--- src/rtl/accum_differentiator.sv ---
// Recovers per-interval sample totals by differencing successive 20-bit accumulator readings.
// Build option: define ACCUM_DIFF_SAT_EN to clamp results to 16 bits and report clipping on `sat`.
module accum_differentiator #(
    parameter int unsigned DECIM = 1,
    parameter int unsigned SHIFT = 0
) (
    input  logic        clk,
    input  logic        reset,
    input  logic        en,
    input  logic [19:0] in,
    input  logic        clear,
    output logic [15:0] out,
    output logic        out_valid,
    input  logic        out_ready,
    output logic        overrun,
    output logic        sat
);

    localparam int unsigned IN_W  = 20;
    localparam int unsigned OUT_W = 16;
    localparam int unsigned CNT_W = 4;
    localparam logic [CNT_W-1:0] CNT_LAST = CNT_W'(DECIM - 1);

    typedef enum logic {
        PRIME = 1'b0,
        RUN   = 1'b1
    } state_e;

    state_e             state_q, state_d;
    logic [IN_W-1:0]    ref_q, ref_d;
    logic [CNT_W-1:0]   cnt_q, cnt_d;
    logic [OUT_W-1:0]   out_q, out_d;
    logic               out_valid_q, out_valid_d;
    logic               overrun_q, overrun_d;

    logic [IN_W-1:0]    diff_c;
    logic [OUT_W-1:0]   narrow_c;
    logic               clip_c;
    logic               emit_c;

    // Modulo subtraction absorbs accumulator wrap with no special case.
    assign diff_c = in - ref_q;

`ifdef ACCUM_DIFF_SAT_EN
    logic signed [IN_W-1:0] shifted_c;
    logic                   sat_q, sat_d;

    assign shifted_c = $signed(diff_c) >>> SHIFT;

    always_comb begin
        narrow_c = shifted_c[OUT_W-1:0];
        clip_c   = 1'b0;
        if (shifted_c > $signed(20'h07FFF)) begin
            narrow_c = 16'h7FFF;
            clip_c   = 1'b1;
        end else if (shifted_c < $signed(20'hF8000)) begin
            narrow_c = 16'h8000;
            clip_c   = 1'b1;
        end
    end

    assign sat = sat_q;
`else
    assign narrow_c = OUT_W'($signed(diff_c) >>> SHIFT);
    assign clip_c   = 1'b0;
    assign sat      = 1'b0;
`endif

    // Next-state: priming, decimation count, emission into the output register.
    always_comb begin
        state_d     = state_q;
        ref_d       = ref_q;
        cnt_d       = cnt_q;
        out_d       = out_q;
        out_valid_d = out_valid_q;
        overrun_d   = overrun_q;
        emit_c      = 1'b0;
`ifdef ACCUM_DIFF_SAT_EN
        sat_d       = sat_q;
`endif

        if (clear) begin
            state_d     = PRIME;
            cnt_d       = '0;
            out_valid_d = 1'b0;
            overrun_d   = 1'b0;
`ifdef ACCUM_DIFF_SAT_EN
            sat_d       = 1'b0;
`endif
        end else begin
            if (out_valid_q && out_ready) begin
                out_valid_d = 1'b0;
            end

            if (en) begin
                unique case (state_q)
                    PRIME: begin
                        ref_d   = in;
                        cnt_d   = '0;
                        state_d = RUN;
                    end
                    RUN: begin
                        if (cnt_q == CNT_LAST) begin
                            ref_d  = in;
                            cnt_d  = '0;
                            emit_c = 1'b1;
                        end else begin
                            cnt_d = cnt_q + CNT_W'(1);
                        end
                    end
                    default: state_d = PRIME;
                endcase
            end

            // A held result is never overwritten; ref/cnt still advance on a drop.
            if (emit_c) begin
                if (!out_valid_q || out_ready) begin
                    out_d       = narrow_c;
                    out_valid_d = 1'b1;
                end else begin
                    overrun_d = 1'b1;
                end
`ifdef ACCUM_DIFF_SAT_EN
                if (clip_c) begin
                    sat_d = 1'b1;
                end
`endif
            end
        end
    end

    always_ff @(posedge clk or negedge reset) begin
        if (!reset) begin
            state_q     <= PRIME;
            ref_q       <= '0;
            cnt_q       <= '0;
            out_q       <= '0;
            out_valid_q <= 1'b0;
            overrun_q   <= 1'b0;
`ifdef ACCUM_DIFF_SAT_EN
            sat_q       <= 1'b0;
`endif
        end else begin
            state_q     <= state_d;
            ref_q       <= ref_d;
            cnt_q       <= cnt_d;
            out_q       <= out_d;
            out_valid_q <= out_valid_d;
            overrun_q   <= overrun_d;
`ifdef ACCUM_DIFF_SAT_EN
            sat_q       <= sat_d;
`endif
        end
    end

    assign out       = out_q;
    assign out_valid = out_valid_q;
    assign overrun   = overrun_q;

endmodule

--- config.mk ---
export PLATFORM = asap7
export DESIGN_NAME = accum_differentiator
export DESIGN_NICKNAME = d
export VERILOG_FILES = /design/src/rtl/accum_differentiator.sv
export SDC_FILE = /design/constraint.sdc
export NUM_CORES = 1
export LEC_CHECK = 0
export BUFFER_PORTS_ARGS = -buffer_cell BUFx3_ASAP7_75t_R
export CORE_MARGIN = 1
export CORE_UTILIZATION = 52
export CORNER = BC
export DETAILED_ROUTE_END_ITERATION = 8
export GPL_TIMING_DRIVEN = 0
export PLACE_DENSITY = 0.78
export SETUP_SLACK_MARGIN = 15.0
export SKIP_LAST_GASP = 1
export SLEW_MARGIN = 20
export SYNTH_ARGS = -nofsm -noshare
export SYNTH_HDL_FRONTEND = slang
export SYNTH_SLANG_ARGS = --single-unit
--- constraint.sdc ---
# times in ps, capacitances in fF
create_clock -name clk -period 230 [get_ports clk]
set_input_delay 46 -clock clk [delete_from_list [all_inputs] [get_ports clk]]
set_output_delay 46 -clock clk [all_outputs]
set_load 5 [all_outputs]
--- asap7_excerpts/config.mk ---
# From asap7/config.mk (excerpt)
# A value set with ?= is a default, which the design's own settings replace.
export DONT_USE_CELLS          = *x1p*_ASAP7* *xp*_ASAP7*
export DONT_USE_CELLS          += SDF* ICG*
export IO_PLACER_H             ?= M4
export IO_PLACER_V             ?= M5
export PLACE_DENSITY ?= 0.60
export MIN_ROUTING_LAYER       ?= M2
export MIN_CLK_ROUTING_LAYER   ?= M4
export MAX_ROUTING_LAYER       ?= M7
--- asap7_excerpts/tech.lef ---
# From asap7/lef/asap7_tech_1x_201209.lef (excerpt)
LAYER M2
  TYPE ROUTING ;
  DIRECTION HORIZONTAL ;
  WIDTH 0.018 ;
  PITCH 0.045 0.036 ;
END M2
LAYER M3
  TYPE ROUTING ;
  DIRECTION VERTICAL ;
  PITCH 0.036 ;
  WIDTH 0.018 ;
END M3
LAYER M4
  TYPE ROUTING ;
  DIRECTION HORIZONTAL ;
  PITCH 0.048 ;
  WIDTH 0.024 ;
END M4
LAYER M5
  TYPE ROUTING ;
  DIRECTION VERTICAL ;
  PITCH 0.048 ;
  WIDTH 0.024 ;
END M5
LAYER M6
  TYPE ROUTING ;
  DIRECTION HORIZONTAL ;
  PITCH 0.064 ;
  WIDTH 0.032 ;
END M6
LAYER M7
  TYPE ROUTING ;
  DIRECTION VERTICAL ;
  PITCH 0.064 ;
  WIDTH 0.032 ;
  TYPE ROUTING ;
  DIRECTION VERTICAL ;
END M7
# From asap7/lef/asap7sc7p5t_28_R_1x_220121a.lef (excerpt)
SITE asap7sc7p5t
  CLASS CORE ;
  SIZE 0.054 BY 0.270 ;
END asap7sc7p5t
--- asap7_excerpts/setRC.tcl ---
# From asap7/setRC.tcl (excerpt)
# Resistance in kohm and capacitance in fF, per um of wire. Final timing uses extracted values instead.
set_layer_rc -layer M2 -resistance 4.62311E-02 -capacitance 1.84542E-01
set_layer_rc -layer M3 -resistance 3.63251E-02 -capacitance 1.53955E-01
set_layer_rc -layer M4 -resistance 2.03083E-02 -capacitance 1.89434E-01
set_layer_rc -layer M5 -resistance 1.93005E-02 -capacitance 1.71593E-01
set_layer_rc -layer M6 -resistance 1.18619E-02 -capacitance 1.76146E-01
set_layer_rc -layer M7 -resistance 1.25311E-02 -capacitance 1.47030E-01
set_wire_rc -signal -resistance 3.23151E-02 -capacitance 1.73323E-01
set_wire_rc -clock -resistance 5.13971E-02 -capacitance 1.44549E-01
--- asap7_excerpts/cells.lib ---
/* Parts of the Liberty data used for synthesis and timing (excerpt, values as in the source). It
   holds, for a selection of cell families, the type with the most instances after synthesis (run
   1). It also covers part of the worst setup path after layout (run 1). Some of that path's arcs
   have their delay table, with only the index points near the path's slews and loads. Of an arc's
   conditions, only those that set its delay on the path are kept. The other tables are samples, cut
   to their first index points. Units and nominal conditions, the same in each file, are given once.
   Everything else is left out. */
/* asap7/lib/NLDM/asap7sc7p5t_AO_RVT_FF_nldm_211120.lib.gz */
library (asap7sc7p5t_AO_RVT_FF_nldm_211120) {
  delay_model : table_lookup;
  capacitive_load_unit (1,ff);
  leakage_power_unit : "1pW";
  time_unit : "1ps";
  voltage_unit : "1V";
  input_threshold_pct_fall : 50;
  input_threshold_pct_rise : 50;
  nom_temperature : 0;
  nom_voltage : 0.77;
  output_threshold_pct_fall : 50;
  output_threshold_pct_rise : 50;
  slew_lower_threshold_pct_fall : 10;
  slew_lower_threshold_pct_rise : 10;
  slew_upper_threshold_pct_fall : 90;
  slew_upper_threshold_pct_rise : 90;
  operating_conditions (PVT_0P77V_0C) {
    process : 1;
    temperature : 0;
    voltage : 0.77;
  }
  lu_table_template (delay_template_7x7_x1) {
    variable_1 : input_net_transition;
    variable_2 : total_output_net_capacitance;
  }
  cell (AO21x1_ASAP7_75t_R) {
    area : 0.08748;
    leakage_power () {
      value : 82.0151;
    }
    pin (Y) {
      direction : output;
      function : "(A1 * A2) + (B)";
    }
    pin (A1) {
      direction : input;
      capacitance : 0.620008;
    }
    pin (A2) {
      direction : input;
      capacitance : 0.634173;
    }
    pin (B) {
      direction : input;
      capacitance : 0.634463;
    }
  }
  cell (AO21x2_ASAP7_75t_R) {
    area : 0.10206;
    pin (Y) {
      direction : output;
      function : "(A1 * A2) + (B)";
      timing () {
        related_pin : "A1";
        timing_sense : positive_unate;
        timing_type : combinational;
        cell_rise (delay_template_7x7_x1) {
          index_1 ("5, 10");
          index_2 ("2.88, 5.76");
          values ( \
            "17.5119, 21.8727", \
            "18.4379, 22.793" \
          );
        }
      }
    }
    pin (A1) {
      direction : input;
      capacitance : 0.619635;
    }
    pin (A2) {
      direction : input;
      capacitance : 0.635558;
    }
    pin (B) {
      direction : input;
      capacitance : 0.635811;
    }
  }
}
/* asap7/lib/NLDM/asap7sc7p5t_INVBUF_RVT_FF_nldm_220122.lib.gz */
library (asap7sc7p5t_INVBUF_RVT_FF_nldm_211120) {
  lu_table_template (delay_template_7x7_x1) {
    variable_1 : input_net_transition;
    variable_2 : total_output_net_capacitance;
  }
  cell (INVx1_ASAP7_75t_R) {
    area : 0.04374;
    leakage_power () {
      value : 32.6162;
    }
    pin (Y) {
      direction : output;
      function : "!A";
      timing () {
        related_pin : "A";
        timing_sense : negative_unate;
        timing_type : combinational;
        cell_fall (delay_template_7x7_x1) {
          index_1 ("20, 40");
          index_2 ("1.44, 2.88, 5.76");
          values ( \
            "10.1602, 14.3589, 21.2492", \
            "13.0167, 18.6943, 27.2499" \
          );
        }
      }
    }
    pin (A) {
      direction : input;
      capacitance : 0.683716;
    }
  }
}
/* asap7/lib/NLDM/asap7sc7p5t_SIMPLE_RVT_FF_nldm_211120.lib.gz */
library (asap7sc7p5t_SIMPLE_RVT_FF_nldm_250407) {
  lu_table_template (delay_template_7x7) {
    variable_1 : input_net_transition;
    variable_2 : total_output_net_capacitance;
  }
  cell (AND4x1_ASAP7_75t_R) {
    area : 0.10206;
    pin (Y) {
      direction : output;
      function : "(A * B * C * D)";
      timing () {
        related_pin : "C";
        timing_sense : positive_unate;
        timing_type : combinational;
        cell_rise (delay_template_7x7) {
          index_1 ("10, 20");
          index_2 ("0.72, 1.44, 2.88, 5.76");
          values ( \
            "21.9798, 24.868, 29.7015, 38.0986", \
            "23.4164, 26.2972, 31.1271, 39.5331" \
          );
        }
      }
    }
    pin (A) {
      direction : input;
      capacitance : 0.65759;
    }
    pin (B) {
      direction : input;
      capacitance : 0.613859;
    }
    pin (C) {
      direction : input;
      capacitance : 0.612111;
    }
    pin (D) {
      direction : input;
      capacitance : 0.630056;
    }
  }
  cell (FAx1_ASAP7_75t_R) {
    area : 0.20412;
    pin (CON) {
      direction : output;
      function : "(!A * !B) + (!A * !CI) + (!B * !CI)";
      timing () {
        related_pin : "A";
        timing_sense : negative_unate;
        timing_type : combinational;
        when : "(B * !CI)";
        cell_rise (delay_template_7x7) {
          index_1 ("10, 20");
          index_2 ("0.72, 1.44, 2.88");
          values ( \
            "15.4004, 19.193, 26.6919", \
            "17.8778, 21.6702, 29.188" \
          );
        }
      }
    }
    pin (SN) {
      direction : output;
      function : "(A * B * !CI) + (A * !B * CI) + (!A * B * CI) + (!A * !B * !CI)";
    }
    pin (A) {
      direction : input;
      capacitance : 2.04328;
    }
    pin (B) {
      direction : input;
      capacitance : 2.24198;
    }
    pin (CI) {
      direction : input;
      capacitance : 1.65129;
    }
  }
  cell (OR2x2_ASAP7_75t_R) {
    area : 0.08748;
    pin (Y) {
      direction : output;
      function : "(A) + (B)";
      timing () {
        related_pin : "B";
        timing_sense : positive_unate;
        timing_type : combinational;
        cell_rise (delay_template_7x7) {
          index_1 ("10, 20");
          index_2 ("1.44, 2.88");
          values ( \
            "15.043, 17.3886", \
            "17.8193, 20.1622" \
          );
        }
      }
    }
    pin (A) {
      direction : input;
      capacitance : 0.574119;
    }
    pin (B) {
      direction : input;
      capacitance : 0.572042;
    }
  }
  cell (XOR2x2_ASAP7_75t_R) {
    area : 0.16038;
    pin (Y) {
      direction : output;
      function : "(A * !B) + (!A * B)";
      timing () {
        related_pin : "A";
        timing_sense : non_unate;
        timing_type : combinational;
        cell_rise (delay_template_7x7) {
          index_1 ("5, 10, 20, 40");
          index_2 ("1.44, 2.88");
          values ( \
            "23.4709, 26.0977", \
            "24.9618, 27.5928", \
            "27.5547, 30.1879", \
            "31.3886, 34.001" \
          );
        }
      }
    }
    pin (A) {
      direction : input;
      capacitance : 0.995826;
    }
    pin (B) {
      direction : input;
      capacitance : 1.08174;
    }
  }
}
/* asap7/lib/NLDM/asap7sc7p5t_SEQ_RVT_FF_nldm_220123.lib */
library (asap7sc7p5t_SEQ_RVT_FF_nldm_220123) {
  lu_table_template (delay_template_7x7) {
    variable_1 : input_net_transition;
    variable_2 : total_output_net_capacitance;
  }
  power_lut_template (passive_power_template_7x1) {
    variable_1 : input_transition_time;
  }
  cell (DFFASRHQNx1_ASAP7_75t_R) {
    area : 0.37908;
    leakage_power () {
      value : 190.671;
    }
    pin (QN) {
      direction : output;
      function : "IQN";
      timing () {
        related_pin : "CLK";
        timing_sense : non_unate;
        timing_type : rising_edge;
        cell_rise (delay_template_7x7) {
          index_1 ("10, 20, 40, 80");
          index_2 ("1.44, 2.88");
          values ( \
            "42.001, 47.8334", \
            "44.7092, 50.5411", \
            "48.6359, 54.4694", \
            "53.786, 59.6159" \
          );
        }
      }
    }
    pin (CLK) {
      direction : input;
      capacitance : 0.503152;
      internal_power () {
        when : "(!D * !RESETN * !SETN * !QN)";
        rise_power (passive_power_template_7x1) {
          index_1 ("5, 10, 20");
          values ( \
            "0.3345, 0.32966, 0.324972" \
          );
        }
      }
    }
    pin (D) {
      direction : input;
      capacitance : 0.623429;
    }
    pin (RESETN) {
      direction : input;
      capacitance : 0.802909;
    }
    pin (SETN) {
      direction : input;
      capacitance : 1.16446;
    }
    ff (IQN,IQNN) {
      clear : "!SETN";
      clocked_on : "CLK";
      next_state : "!D";
      preset : "!RESETN";
    }
  }
}
# Word level (Yosys, flattened, before mapping)
# Cells that the tools add are included.
[classes] n_addsub=2 n_eq_ne=2 muxes=19 bitwise=2 reduce_logical=9
[ops] operator="$pmux 16 s2" count=1
[ops] operator="$mux 16" count=1
[ops] operator="$sub 16x16->16" count=1
[ops] operator="$mux 1" count=13
[ops] operator="$mux 4" count=3
[ops] operator="$pmux 4 s2" count=1
[ops] operator="$reduce_and 3->1" count=2
[ops] operator="$add 4x1->4 const B" count=1
[ops] operator="$logic_not 4->1" count=1
[ops] operator="$reduce_bool 2->1" count=2
[ops] operator="$ne 2x1->1 const B" count=1
[ops] operator="$ne 2x2->1 const B" count=1
[ops] operator="$not 1->1" count=2
[ops] operator="$reduce_and 2->1" count=1
[ops] operator="$logic_and 1x1->1" count=1
[ops] operator="$logic_not 1->1" count=1
[ops] operator="$logic_or 1x1->1" count=1
[word_totals] regBits=39 input_bits=25 out_inout_bits=19 word_cells=40

# Longest topological paths before layout
# Gate-level depths: netlist (run 1).
[logic_depth] word_depth=7 mapped_depth=8 depth_no_buf=8

# Worst setup path before layout (run 1)
# No wires, ideal clock.
[synth_path] path_kind="register to register" startpoint="reg ref_q[0]" endpoint="reg out_q[8] (netlist: out[8])" setup_ps=14.7 t_arrival_ps=213.5 t_required_ps=215.3 setup_slack_ps=1.9 path_stages_with_launch=9 path_buffers=0 synth_period_minus_slack_ps=228.1 cell_sequence="DFFASRHQNx1 > NOR2x1 > FAx1 > MAJx2 > AND4x1 > OR2x2 > AO21x1 > XOR2x2 > OA21x2"
[synth_between] elab_chain_len=1
[synth_rtl] item="from (decl)" line_no="30" rtl="logic [IN_W-1:0] ref_q, ref_d;"
[synth_rtl] item="from (signal assigned)" line_no="145" rtl="ref_q <= ref_d;"
[synth_rtl] item="$sub 16x16->16" line_no="42" rtl="assign diff_c = in - ref_q;"
[synth_rtl] item="to (signal assigned)" line_no="147" rtl="out_q <= out_d;"
[synth_rtl] item="to (decl)" line_no="32" rtl="logic [OUT_W-1:0] out_q, out_d;"
# Every way passes these cells.
# A chain may end at the register's enable or synchronous reset.

# Worst setup path after layout (run 1)
[layout_path] startpoint="reg ref_q[1]" endpoint="reg out_q[8] (netlist: out[8])"
# The elaborated chain is that of the path after synthesis.

# Cells and area after synthesis (run 1), for the excerpt's cell types
[synth_cell_usage] lib_cell="DFFASRHQNx1" count=39 area_um2=14.784
[synth_cell_usage] lib_cell="AO21x1" count=30 area_um2=2.624
[synth_cell_usage] lib_cell="INVx1" count=30 area_um2=1.312
[synth_cell_usage] lib_cell="XOR2x2" count=16 area_um2=2.566
[synth_cell_usage] lib_cell="AND4x1" count=6 area_um2=0.612
[synth_cell_usage] lib_cell="OR2x2" count=6 area_um2=0.525
[synth_cell_usage] lib_cell="AO21x2" count=2 area_um2=0.204
[synth_cell_usage] lib_cell="FAx1" count=1 area_um2=0.204
[synth_cell_usage] lib_cell="types not in the excerpt (29)" count=148 area_um2=15.965
[synth_cell_usage] lib_cell="all cells" count=278 area_um2=38.797

# Cell delays on the worst setup path of the routed design (run 1)
# With extracted wires. A load is pins plus wire; the timer also models wire resistance, so a delay can differ from the table's value at that load.
[layout_path_start] path_kind="register to register" launch_clk_at_ps=39.4
[layout_arcs] lib_cell="DFFASRHQNx1" arc="CLK to QN" edge_in_out="rise to rise" wire_delay_in_ps=0.0 in_slew_ps=27.2 fanout=3 load_cap_fF=2.30 arc_delay_ps=49.5
[layout_arcs] lib_cell="INVx1" arc="A to Y" edge_in_out="rise to fall" wire_delay_in_ps=0.3 in_slew_ps=24.2 fanout=1 load_cap_fF=2.11 arc_delay_ps=12.7
[layout_arcs] lib_cell="FAx1" arc="A to CON" edge_in_out="fall to rise" wire_delay_in_ps=0.2 in_slew_ps=16.4 fanout=2 load_cap_fF=1.70 arc_delay_ps=22.1
[layout_arcs] lib_cell="MAJx2" arc="A to Y" edge_in_out="rise to rise" wire_delay_in_ps=0.2 in_slew_ps=34.7 fanout=2 load_cap_fF=1.61 arc_delay_ps=24.4
[layout_arcs] lib_cell="AND4x1" arc="C to Y" edge_in_out="rise to rise" wire_delay_in_ps=0.1 in_slew_ps=10.2 fanout=2 load_cap_fF=1.94 arc_delay_ps=26.5
[layout_arcs] lib_cell="OR2x2" arc="B to Y" edge_in_out="rise to rise" wire_delay_in_ps=0.2 in_slew_ps=17.9 fanout=2 load_cap_fF=1.64 arc_delay_ps=17.5
[layout_arcs] lib_cell="AO21x2" arc="A1 to Y" edge_in_out="rise to rise" wire_delay_in_ps=0.2 in_slew_ps=8.6 fanout=3 load_cap_fF=3.04 arc_delay_ps=18.3
[layout_arcs] lib_cell="XOR2x2" arc="A to Y" edge_in_out="rise to rise" wire_delay_in_ps=0.2 in_slew_ps=13.3 fanout=1 load_cap_fF=0.69 arc_delay_ps=24.4
[layout_arcs] lib_cell="OA21x2" arc="A2 to Y" edge_in_out="rise to rise" wire_delay_in_ps=0.0 in_slew_ps=6.8 fanout=1 load_cap_fF=0.71 arc_delay_ps=14.4
[layout_path_end] t_arrival_ps=250.8 t_required_ps=258.5 setup_slack_ps=7.7

==> run metrics, run 1 <==
Worst R2R End=out[8]; Post-synth top cells=DFFASRHQNx1 (39), AO21x1 (30), INVx1 (30); DRC=0; H-Tree Level Count=2; leakage=26.7 nW; status=complete, no violations; Main synth FF type=DFFASRHQNx1; max_slew headroom=71.7%; die height=10.6 µm; Pwr Total=0.950 mW; top cells by area, synth=DFFASRHQNx1 (38%), AO21x1 (6.8%), XOR2x2 (6.6%); DR pass1 iterations=4; port buffer count=37; CTS tree=done; CTS Buf Count=5; Worst Path Required=258 ps; synthesis warning total=1; RSZ-0062 raised after global routing=true; Arrival @ worst endpoint=251 ps; pwr/cell area=19,900 nW/µm²; Clock power frac=13.4%; Synth Cell Area=38.8 µm²; routed wire length=673 µm; GPL Wtd Cong=0.528; worst slew pin tran=90.7 ps; Tmin final=222 ps; Hold Crit Depth=2; r2r startpoint=ref_q[1]; DR WL/cell=1.53 µm; post-synth top area share=38.1%; fmax=4500 MHz; Max Buffers Root-to-Sink=2; vias in the first global route=2,651; Clock Sinks=39; Site Rows=31; R2R Setup Slk=8 ps; critical path's slowest cell=DFFASRHQNx1; Max Slew Vio Count=0; crit start category=flip-flop; synth-to-layout area growth=22.8%; antenna viol nets, final=0; Ant. Diodes=0; Starting Density=54.0%; cell-internal power=0.581 mW; critical path endpoint category=flip-flop; Comb pwr share=52.0%; area leader, netlist=DFFASRHQNx1; Worst-Skew Late Latency=40 ps; VDD IR max=0.00551 V; share of cells above drive strength 1=43.9%; Seq pwr share=34.6%; setup TNS=0 ps; largest net degree at the start of global routing=40; IO Count=44; Hold Fails Final Rpt=0; crit path cell chain=INVx1 -> FAx1 -> MAJx2 -> AND4x1 -> OR2x2 -> AO21x2 -> XOR2x2 -> OA21x2; ys async rst share=100%; R2R cell count=8; post-synthesis sequential area ratio=38.1%; Setup WS pre-CTS=-8.26 ps; total via count in the routed design=2,795; Die Width=10.6 µm; CP Max Fanout=3; WS Path Type=flip-flop to flip-flop; slowest stage delay, CP=50 ps; die area=113 µm²; Hold WC Path Type=input port to flip-flop; Via density=6.35; hold_sp=clear; post-DP HPWL=515 µm; final setup fails=0; grt ovf=0; #FFs+latches synth=39; Nets=403; Reg clk slew, reported paths=28 ps; Syn Inst Count=278; CORE AREA=71.9 µm²; Clock Skew=3.49 ps; WHS Endpoint=cnt_q[0]; Avg Inst Size Synth=0.140 µm²; hold slack final=9.25 ps; switching power=0.369 mW; fin crit share=96.7%; switching share of power=38.8%; Root Buffer=BUFx2; Setup WS post-layout=7.66 ps; overall routing resource usage=7.84%; maxcap violations=0; Synth cell types=37; most frequent cell after synthesis=DFFASRHQNx1; iteration-0 DRC count of the detailed router=72; first-pass GRT wire length=1160 µm
sequential cells by signal, summed over array words and instances (netlist names):
| signal | flops |
|---|---|
| out | 16 |
| ref_q | 16 |
| cnt_q | 4 |
| out_valid | 1 |
| overrun | 1 |
| state_q | 1 |
critical path: cells and delay by family (launching register included):
kind | cells | cell delay, ps
AOI/OAI and AO/OA | 2 | 33
and+or+nand+nor | 2 | 44
adders and majority gates | 2 | 46
xor gates and xnor gates | 1 | 24
DFF | 1 | 50
buffers and inverters | 1 | 13
layer usage:
metal  routed length, µm  part of all wire, %  GRT usage (%)  vias up
M5                    22                  3.3           2.44        0
M7                     0                    0              0        -
M4                    67                   10           2.63       25
M2                   276                   41           18.9     1521
M6                     0                    0              0        0
M3                   306                   45           14.6      151
M1                     -                    -              -     1098
cell families (layout without fill, tap and decap cells):
family,Yosys count,after routing,synth area share (%)
compound gates,74,74,21.1
xor+xnor,25,25,10.3
fa+ha+maj,9,9,3.23
buf+inv,40,102,5.45
flops,39,39,38.1
other cells,2,40,0.225
simple gates,89,89,21.5
cell usage in the layout, fill, tap and decap left out, types with 3 or more instances in the layout:
| cell | Yosys | final |
|---|---|---|
| AND4x1 | 6 | 5 |
| AO22x1 | 3 | 3 |
| INVx1 | 30 | 30 |
| MAJx2 | 8 | 8 |
| OAI21x1 | 3 | 3 |
| AND3x1 | 6 | 6 |
| NOR2x1 | 20 | 20 |
| AO21x1 | 30 | 29 |
| AOI21x1 | 5 | 5 |
| AO21x2 | 2 | 3 |
| OR4x1 | 4 | 4 |
| AOI221x1 | 3 | 3 |
| XNOR2x2 | 9 | 9 |
| TIEHIx1 | 1 | 39 |
| BUFx3 | 2 | 56 |
| BUFx2 | 7 | 12 |
| OA21x2 | 12 | 12 |
| AND2x2 | 25 | 25 |
| XOR2x2 | 16 | 16 |
| NAND2x1 | 14 | 14 |
| OA211x2 | 9 | 9 |
| OR2x2 | 6 | 6 |
| DFFASRHQNx1 | 39 | 39 |
worst max-delay path by stage:
stage	start	end	slack (ps)	depth (start not counted)
6_report	ref_q[1]	out[8]	8	8
5_1_grt	ref_q[1]	out[8]	0.3	8
4_1_cts	ref_q[0]	out[8]	6	8
3_5_place_dp	in[0]	out[8]	-8	9
3_3_place_gp	in[0]	out[8]	-7	9
2_1_floorplan	ref_q[0]	out[8]	5	8
power by group through the flow:
stage          logic [mW]  clock network (mW)  registers [mW]
2_1_floorplan       0.365                   0           0.331
3_3_place_gp        0.466                   0           0.335
3_5_place_dp        0.469                   0           0.337
4_1_cts             0.489               0.130           0.328
5_1_grt             0.513               0.138           0.332
6_report            0.493               0.128           0.328
cell type report:
type	instances	area, µm²
timing repair buffer	54	4.72
inverter	30	1.31
buffer	10	0.831
multi-input combinational	197	21.8
tap	62	1.81
clock inverter	3	0.233
tie	40	1.75
clock buffer	5	0.365
fill	406	24.2
sequential	39	14.8
through the flow:
step,util [%],std cells,cell area (µm²)
floorplan,-,316,40.5
global placement,63.3,415,45.5
detailed placement,63.3,415,45.5
CTS,65.6,435,47.2
global route,66.3,440,47.6
finish,66.3,440,47.6
what timing repair did:
item | in CTS | in global routing
setup buffers | 12 | 5
hold buffers | 0 | 0
endpoints found under the setup margin | 9 | 10
pin swaps | 6 | 9
gates resized for setup | 0 | 2
Power figures use the tool's default switching activity.
==> run 2, diff against run 1 <==
--- a/config.mk
+++ b/config.mk
@@ -9,6 +9,7 @@
 export CORE_MARGIN = 1
 export CORE_UTILIZATION = 52
 export CORNER = BC
+export CTS_BUF_LIST = BUFx8_ASAP7_75t_R BUFx16f_ASAP7_75t_R
 export DETAILED_ROUTE_END_ITERATION = 8
 export GPL_TIMING_DRIVEN = 0
 export PLACE_DENSITY = 0.78
==> run metrics, run 2 (same netlist as run 1, synthesis figures left out) <==
status=complete, no violations; Clock Skew=2.60 ps; non-filler cells, final=441; vias in the first global route=2,644; fin crit share=95.5%; Nets=404; Die Width=10.6 µm; Hold Crit Depth=2; die height=10.6 µm; DRC=0; hold slack final=15.1 ps; RSZ-0062 raised after global routing=true; GPL Wtd Cong=0.528; Site Rows=31; share of cells above drive strength 1=43.8%; CTS tree=done; crit start category=flip-flop; R2R cell count=8; worst slew pin tran=90.5 ps; R2R Setup Slk=10 ps; overall routing resource usage=7.77%; commonest non-fill, non-tap cell in the layout=BUFx3; WS Path Type=flip-flop to flip-flop; critical path endpoint category=flip-flop; CTS Hold Bufs=0; first-pass GRT wire length=1150 µm; maxcap violations=0; port buffer count=37; DR pass1 iterations=4; leakage=27.3 nW; fin area=48.2 µm²; Worst Path Required=254 ps; Starting Density=54.0%; Root Buffer=BUFx8; IO Count=44; most frequent cells in the layout=BUFx3 (57), DFFASRHQNx1 (39), TIEHIx1 (39); fmax=4550 MHz; max_slew headroom=71.7%; synth-to-layout area growth=24.2%; largest net degree at the start of global routing=40; Worst-Skew Late Latency=37 ps; Clock Sinks=39; total via count in the routed design=2,814; critical path's slowest cell=DFFASRHQNx1; CP Max Fanout=3; H-Tree Level Count=2; Reg clk slew, reported paths=12 ps; Tmin final=220 ps; pwr/cell area=21,300 nW/µm²; Via density=6.38; DR WL/cell=1.53 µm; Max Buffers Root-to-Sink=2; crit path cell chain=INVx1 -> FAx1 -> MAJx2 -> AND4x1 -> OR2x2 -> AO21x2 -> XOR2x2 -> OA21x2; CORE AREA=71.9 µm²; grt ovf=0; Max Slew Vio Count=0; routed wire length=673 µm; Hold Fails Final Rpt=0; die area=113 µm²; Arrival @ worst endpoint=243 ps; VDD IR max=0.00576 V; iteration-0 DRC count of the detailed router=59; Inst Count DP=415; Hold WC Path Type=input port to flip-flop; Ant. Diodes=0; Final Util=67.1%; CTS Buf Count=5; Post-CTS Resized=0; antenna viol nets, final=0; post-DP HPWL=515 µm; final setup fails=0; slowest stage delay, CP=46 ps; Area after DPL=45.5 µm²
-- run 2: worst paths after layout --
check,start,endpoint
setup / recovery,ref_q[1],out[8]
hold / removal,clear,cnt_q[0]
setup reg to reg,ref_q[1],out[8]
hold reg to reg,out[11],out[11]
max in group asynchronous,reset,out[10]
min in group asynchronous,reset,ref_q[0]
-- run 2: repair_timing --
item,in CTS,in global routing
pin swaps,4,9
cloned,0,0
endpoints found under the setup margin,7,9
setup buffers,11,7
-- run 2: stage by stage --
step           setup TNS (ps)  setup WS [ps]  power [mW]
5_1_grt                     0           5.37        1.06
4_1_cts                     0           8.88        1.02
6_report                    0           10.2        1.03
3_3_place_gp            -9.38          -6.86       0.801
2_1_floorplan               0           4.97       0.696
3_5_place_dp            -14.0          -8.26       0.806
-- run 2: where the power goes --
group / switching [mW] / internal [mW]
clock network: 0.0948 / 0.106
registers: 0.0428 / 0.288
logic: 0.235 / 0.259
total: 0.373 / 0.652
-- run 2: layer usage --
| metal | GRT usage [%] | vias up | wire [µm] |
|---|---|---|---|
| M7 | 0 | - | 0 |
| M6 | 0 | 0 | 0 |
| M5 | 2.89 | 0 | 25 |
| M4 | 2.16 | 27 | 66 |
| M3 | 14.3 | 152 | 304 |
| M2 | 18.9 | 1535 | 276 |
| M1 | - | 1100 | - |
-- run 2: worst max-delay path, delay by kind of cell, from the launching register on --
family / cells / cell delay (ps)
flip-flops: 1 / 46
AO/OA/AOI/OAI: 2 / 33
buffers and inverters: 1 / 13
AND/OR/NAND/NOR: 2 / 43
adder cells (fa/ha/maj): 2 / 47
XOR/XNOR: 1 / 25
-- run 2: cell type report --
type	count	area, µm²
fill	403	23.7
multi-input combinational	197	21.8
sequential	39	14.8
timing repair buffer	55	4.81
tap	62	1.81
tie	40	1.75
inverter	30	1.31
clock buffer	5	0.875
buffer	10	0.802
clock inverter	3	0.233
==> run 3, diff against run 2 <==
--- a/config.mk
+++ b/config.mk
@@ -11,9 +11,8 @@
 export CORNER = BC
 export CTS_BUF_LIST = BUFx8_ASAP7_75t_R BUFx16f_ASAP7_75t_R
 export DETAILED_ROUTE_END_ITERATION = 8
-export GPL_TIMING_DRIVEN = 0
 export PLACE_DENSITY = 0.78
-export SETUP_SLACK_MARGIN = 15.0
+export SETUP_SLACK_MARGIN = 10.0
 export SKIP_LAST_GASP = 1
 export SLEW_MARGIN = 20
 export SYNTH_ARGS = -nofsm -noshare
==> run metrics, run 3 (same netlist as run 1, synthesis figures left out) <==
status=complete, no violations; crit start category=flip-flop; first-pass GRT wire length=1110 µm; WS Path Type=flip-flop to flip-flop; Max Buffers Root-to-Sink=2; CP top delay family=simple AND/OR/NAND/NOR gates; Ant. Diodes=0; total via count in the routed design=2,722; CTS Buf Count=5; crit path cell chain=NOR2x1 -> FAx1 -> MAJx2 -> AND4x1 -> OR2x2 -> AO21x2 -> XOR2x2 -> OA21x2; iteration-0 DRC count of the detailed router=66; port buffer count=38; DR WL/cell=1.51 µm; maxcap violations=0; IO Count=44; Nets=393; die height=10.6 µm; worst slew pin tran=91.1 ps; Hold WC Path Type=input port to flip-flop; Starting Density=54.0%; fmax=4550 MHz; Root Buffer=BUFx8; critical path's slowest cell=DFFASRHQNx1; CTS tree=done; Inst Count DP=418; Setup WS post-layout=10.3 ps; Site Rows=31; Area after DPL=46.0 µm²; overall routing resource usage=7.40%; Buf/Inv on CP=0; DRC=0; leakage=26.7 nW; slowest stage delay, CP=45 ps; critical path endpoint category=flip-flop; synth-to-layout area growth=22.4%; fin crit share=95.5%; DR pass1 iterations=4; Pwr Total=1.02 mW; Arrival @ worst endpoint=242 ps; Max Slew Vio Count=0; Tmin final=220 ps; grt ovf=0; commonest non-fill, non-tap cell in the layout=BUFx3; max_slew headroom=71.5%; largest net degree at the start of global routing=40; vias in the first global route=2,514; RSZ-0062 raised after global routing=true; Clock Sinks=39; share of cells above drive strength 1=42.1%; GPL Wtd Cong=0.528; hold slack final=16.1 ps; Reg clk slew, reported paths=12 ps; Worst Path Required=252 ps; setup TNS=0 ps; H-Tree Level Count=2; Die Width=10.6 µm; non-filler cells, final=430; Post-CTS Resized=0; Final Util=66.1%; die area=113 µm²; Hold Fails Final Rpt=0; CORE AREA=71.9 µm²; Reg area=14.8 µm²; Worst-Skew Late Latency=36 ps; routed wire length=648 µm; VDD IR max=0.00625 V; final setup fails=0; fillcell total=396; fin area=47.5 µm²; most frequent cells in the layout=BUFx3 (52), DFFASRHQNx1 (39), TIEHIx1 (39); post-DP HPWL=505 µm; Via density=6.33; antenna viol nets, final=0; CP Max Fanout=3; pwr/cell area=21,600 nW/µm²; Clock Skew=1.75 ps; area of the multi-input gates=21.8 µm²; Setup WS pre-CTS=-0.788 ps
-- run 3: cell count changes in the layout (fill, tap and decap cells not counted) --
cell | previous run | this run
INVx3 | 2 | 1
BUFx3 | 57 | 52
BUFx8 | 5 | 6
BUFx2 | 7 | 0
INVx4 | 1 | 0
BUFx6f | 0 | 2
BUFx4f | 1 | 0
INVx2 | 0 | 1
-- run 3: final timing paths --
path	startpoint	end	slack, ps	cells after the start
worst min register to register	out[15]	out[15]	47	1
worst max register to register	ref_q[0]	out[8]	10	8
min in group asynchronous	reset	out[1]	21	1
max in group asynchronous	reset	ref_q[9]	189	1
worst max-delay path	ref_q[0]	out[8]	10	8
worst min-delay path	clear	cnt_q[0]	16	2
-- run 3: layout make-up --
cell class,count,area share (%)
tie cells,40,3.68
well taps,62,3.81
flip-flops and latches,39,31.1
multi-input cells,197,45.9
clock inverters,2,0.276
repair buffers,54,10.2
inverters,30,2.76
clock buffers,6,2.21
-- run 3: per-layer routing --
layer  vias to the layer above  routed length (µm)  global-route usage (%)
M5                           0                  25                    2.29
M2                        1482                 255                    17.2
M7                           -                   0                       0
M6                           0                   0                       0
M1                        1078                   -                       -
M3                         137                 298                    14.3
M4                          25                  68                    2.45
-- run 3: worst reg2reg max path, stage delays in order, from the launching register on --
cell         delay [ps]
DFFASRHQNx1          45
NOR2x1               13
FAx1                 23
MAJx2                23
AND4x1               27
OR2x2                17
AO21x2               18
XOR2x2               25
OA21x2               14
-- run 3: timing repair --
item	4_1_cts	5_1_grt
gates cloned	0	0
hold buffers	0	0
pin swaps	1	1
setup buffers	1	3
endpoints found under the setup margin	1	4
-- run 3: where the power goes --
group | switching [mW] | internal [mW]
logic | 0.231 | 0.250
registers | 0.0435 | 0.288
clock network | 0.0905 | 0.121
total | 0.365 | 0.659
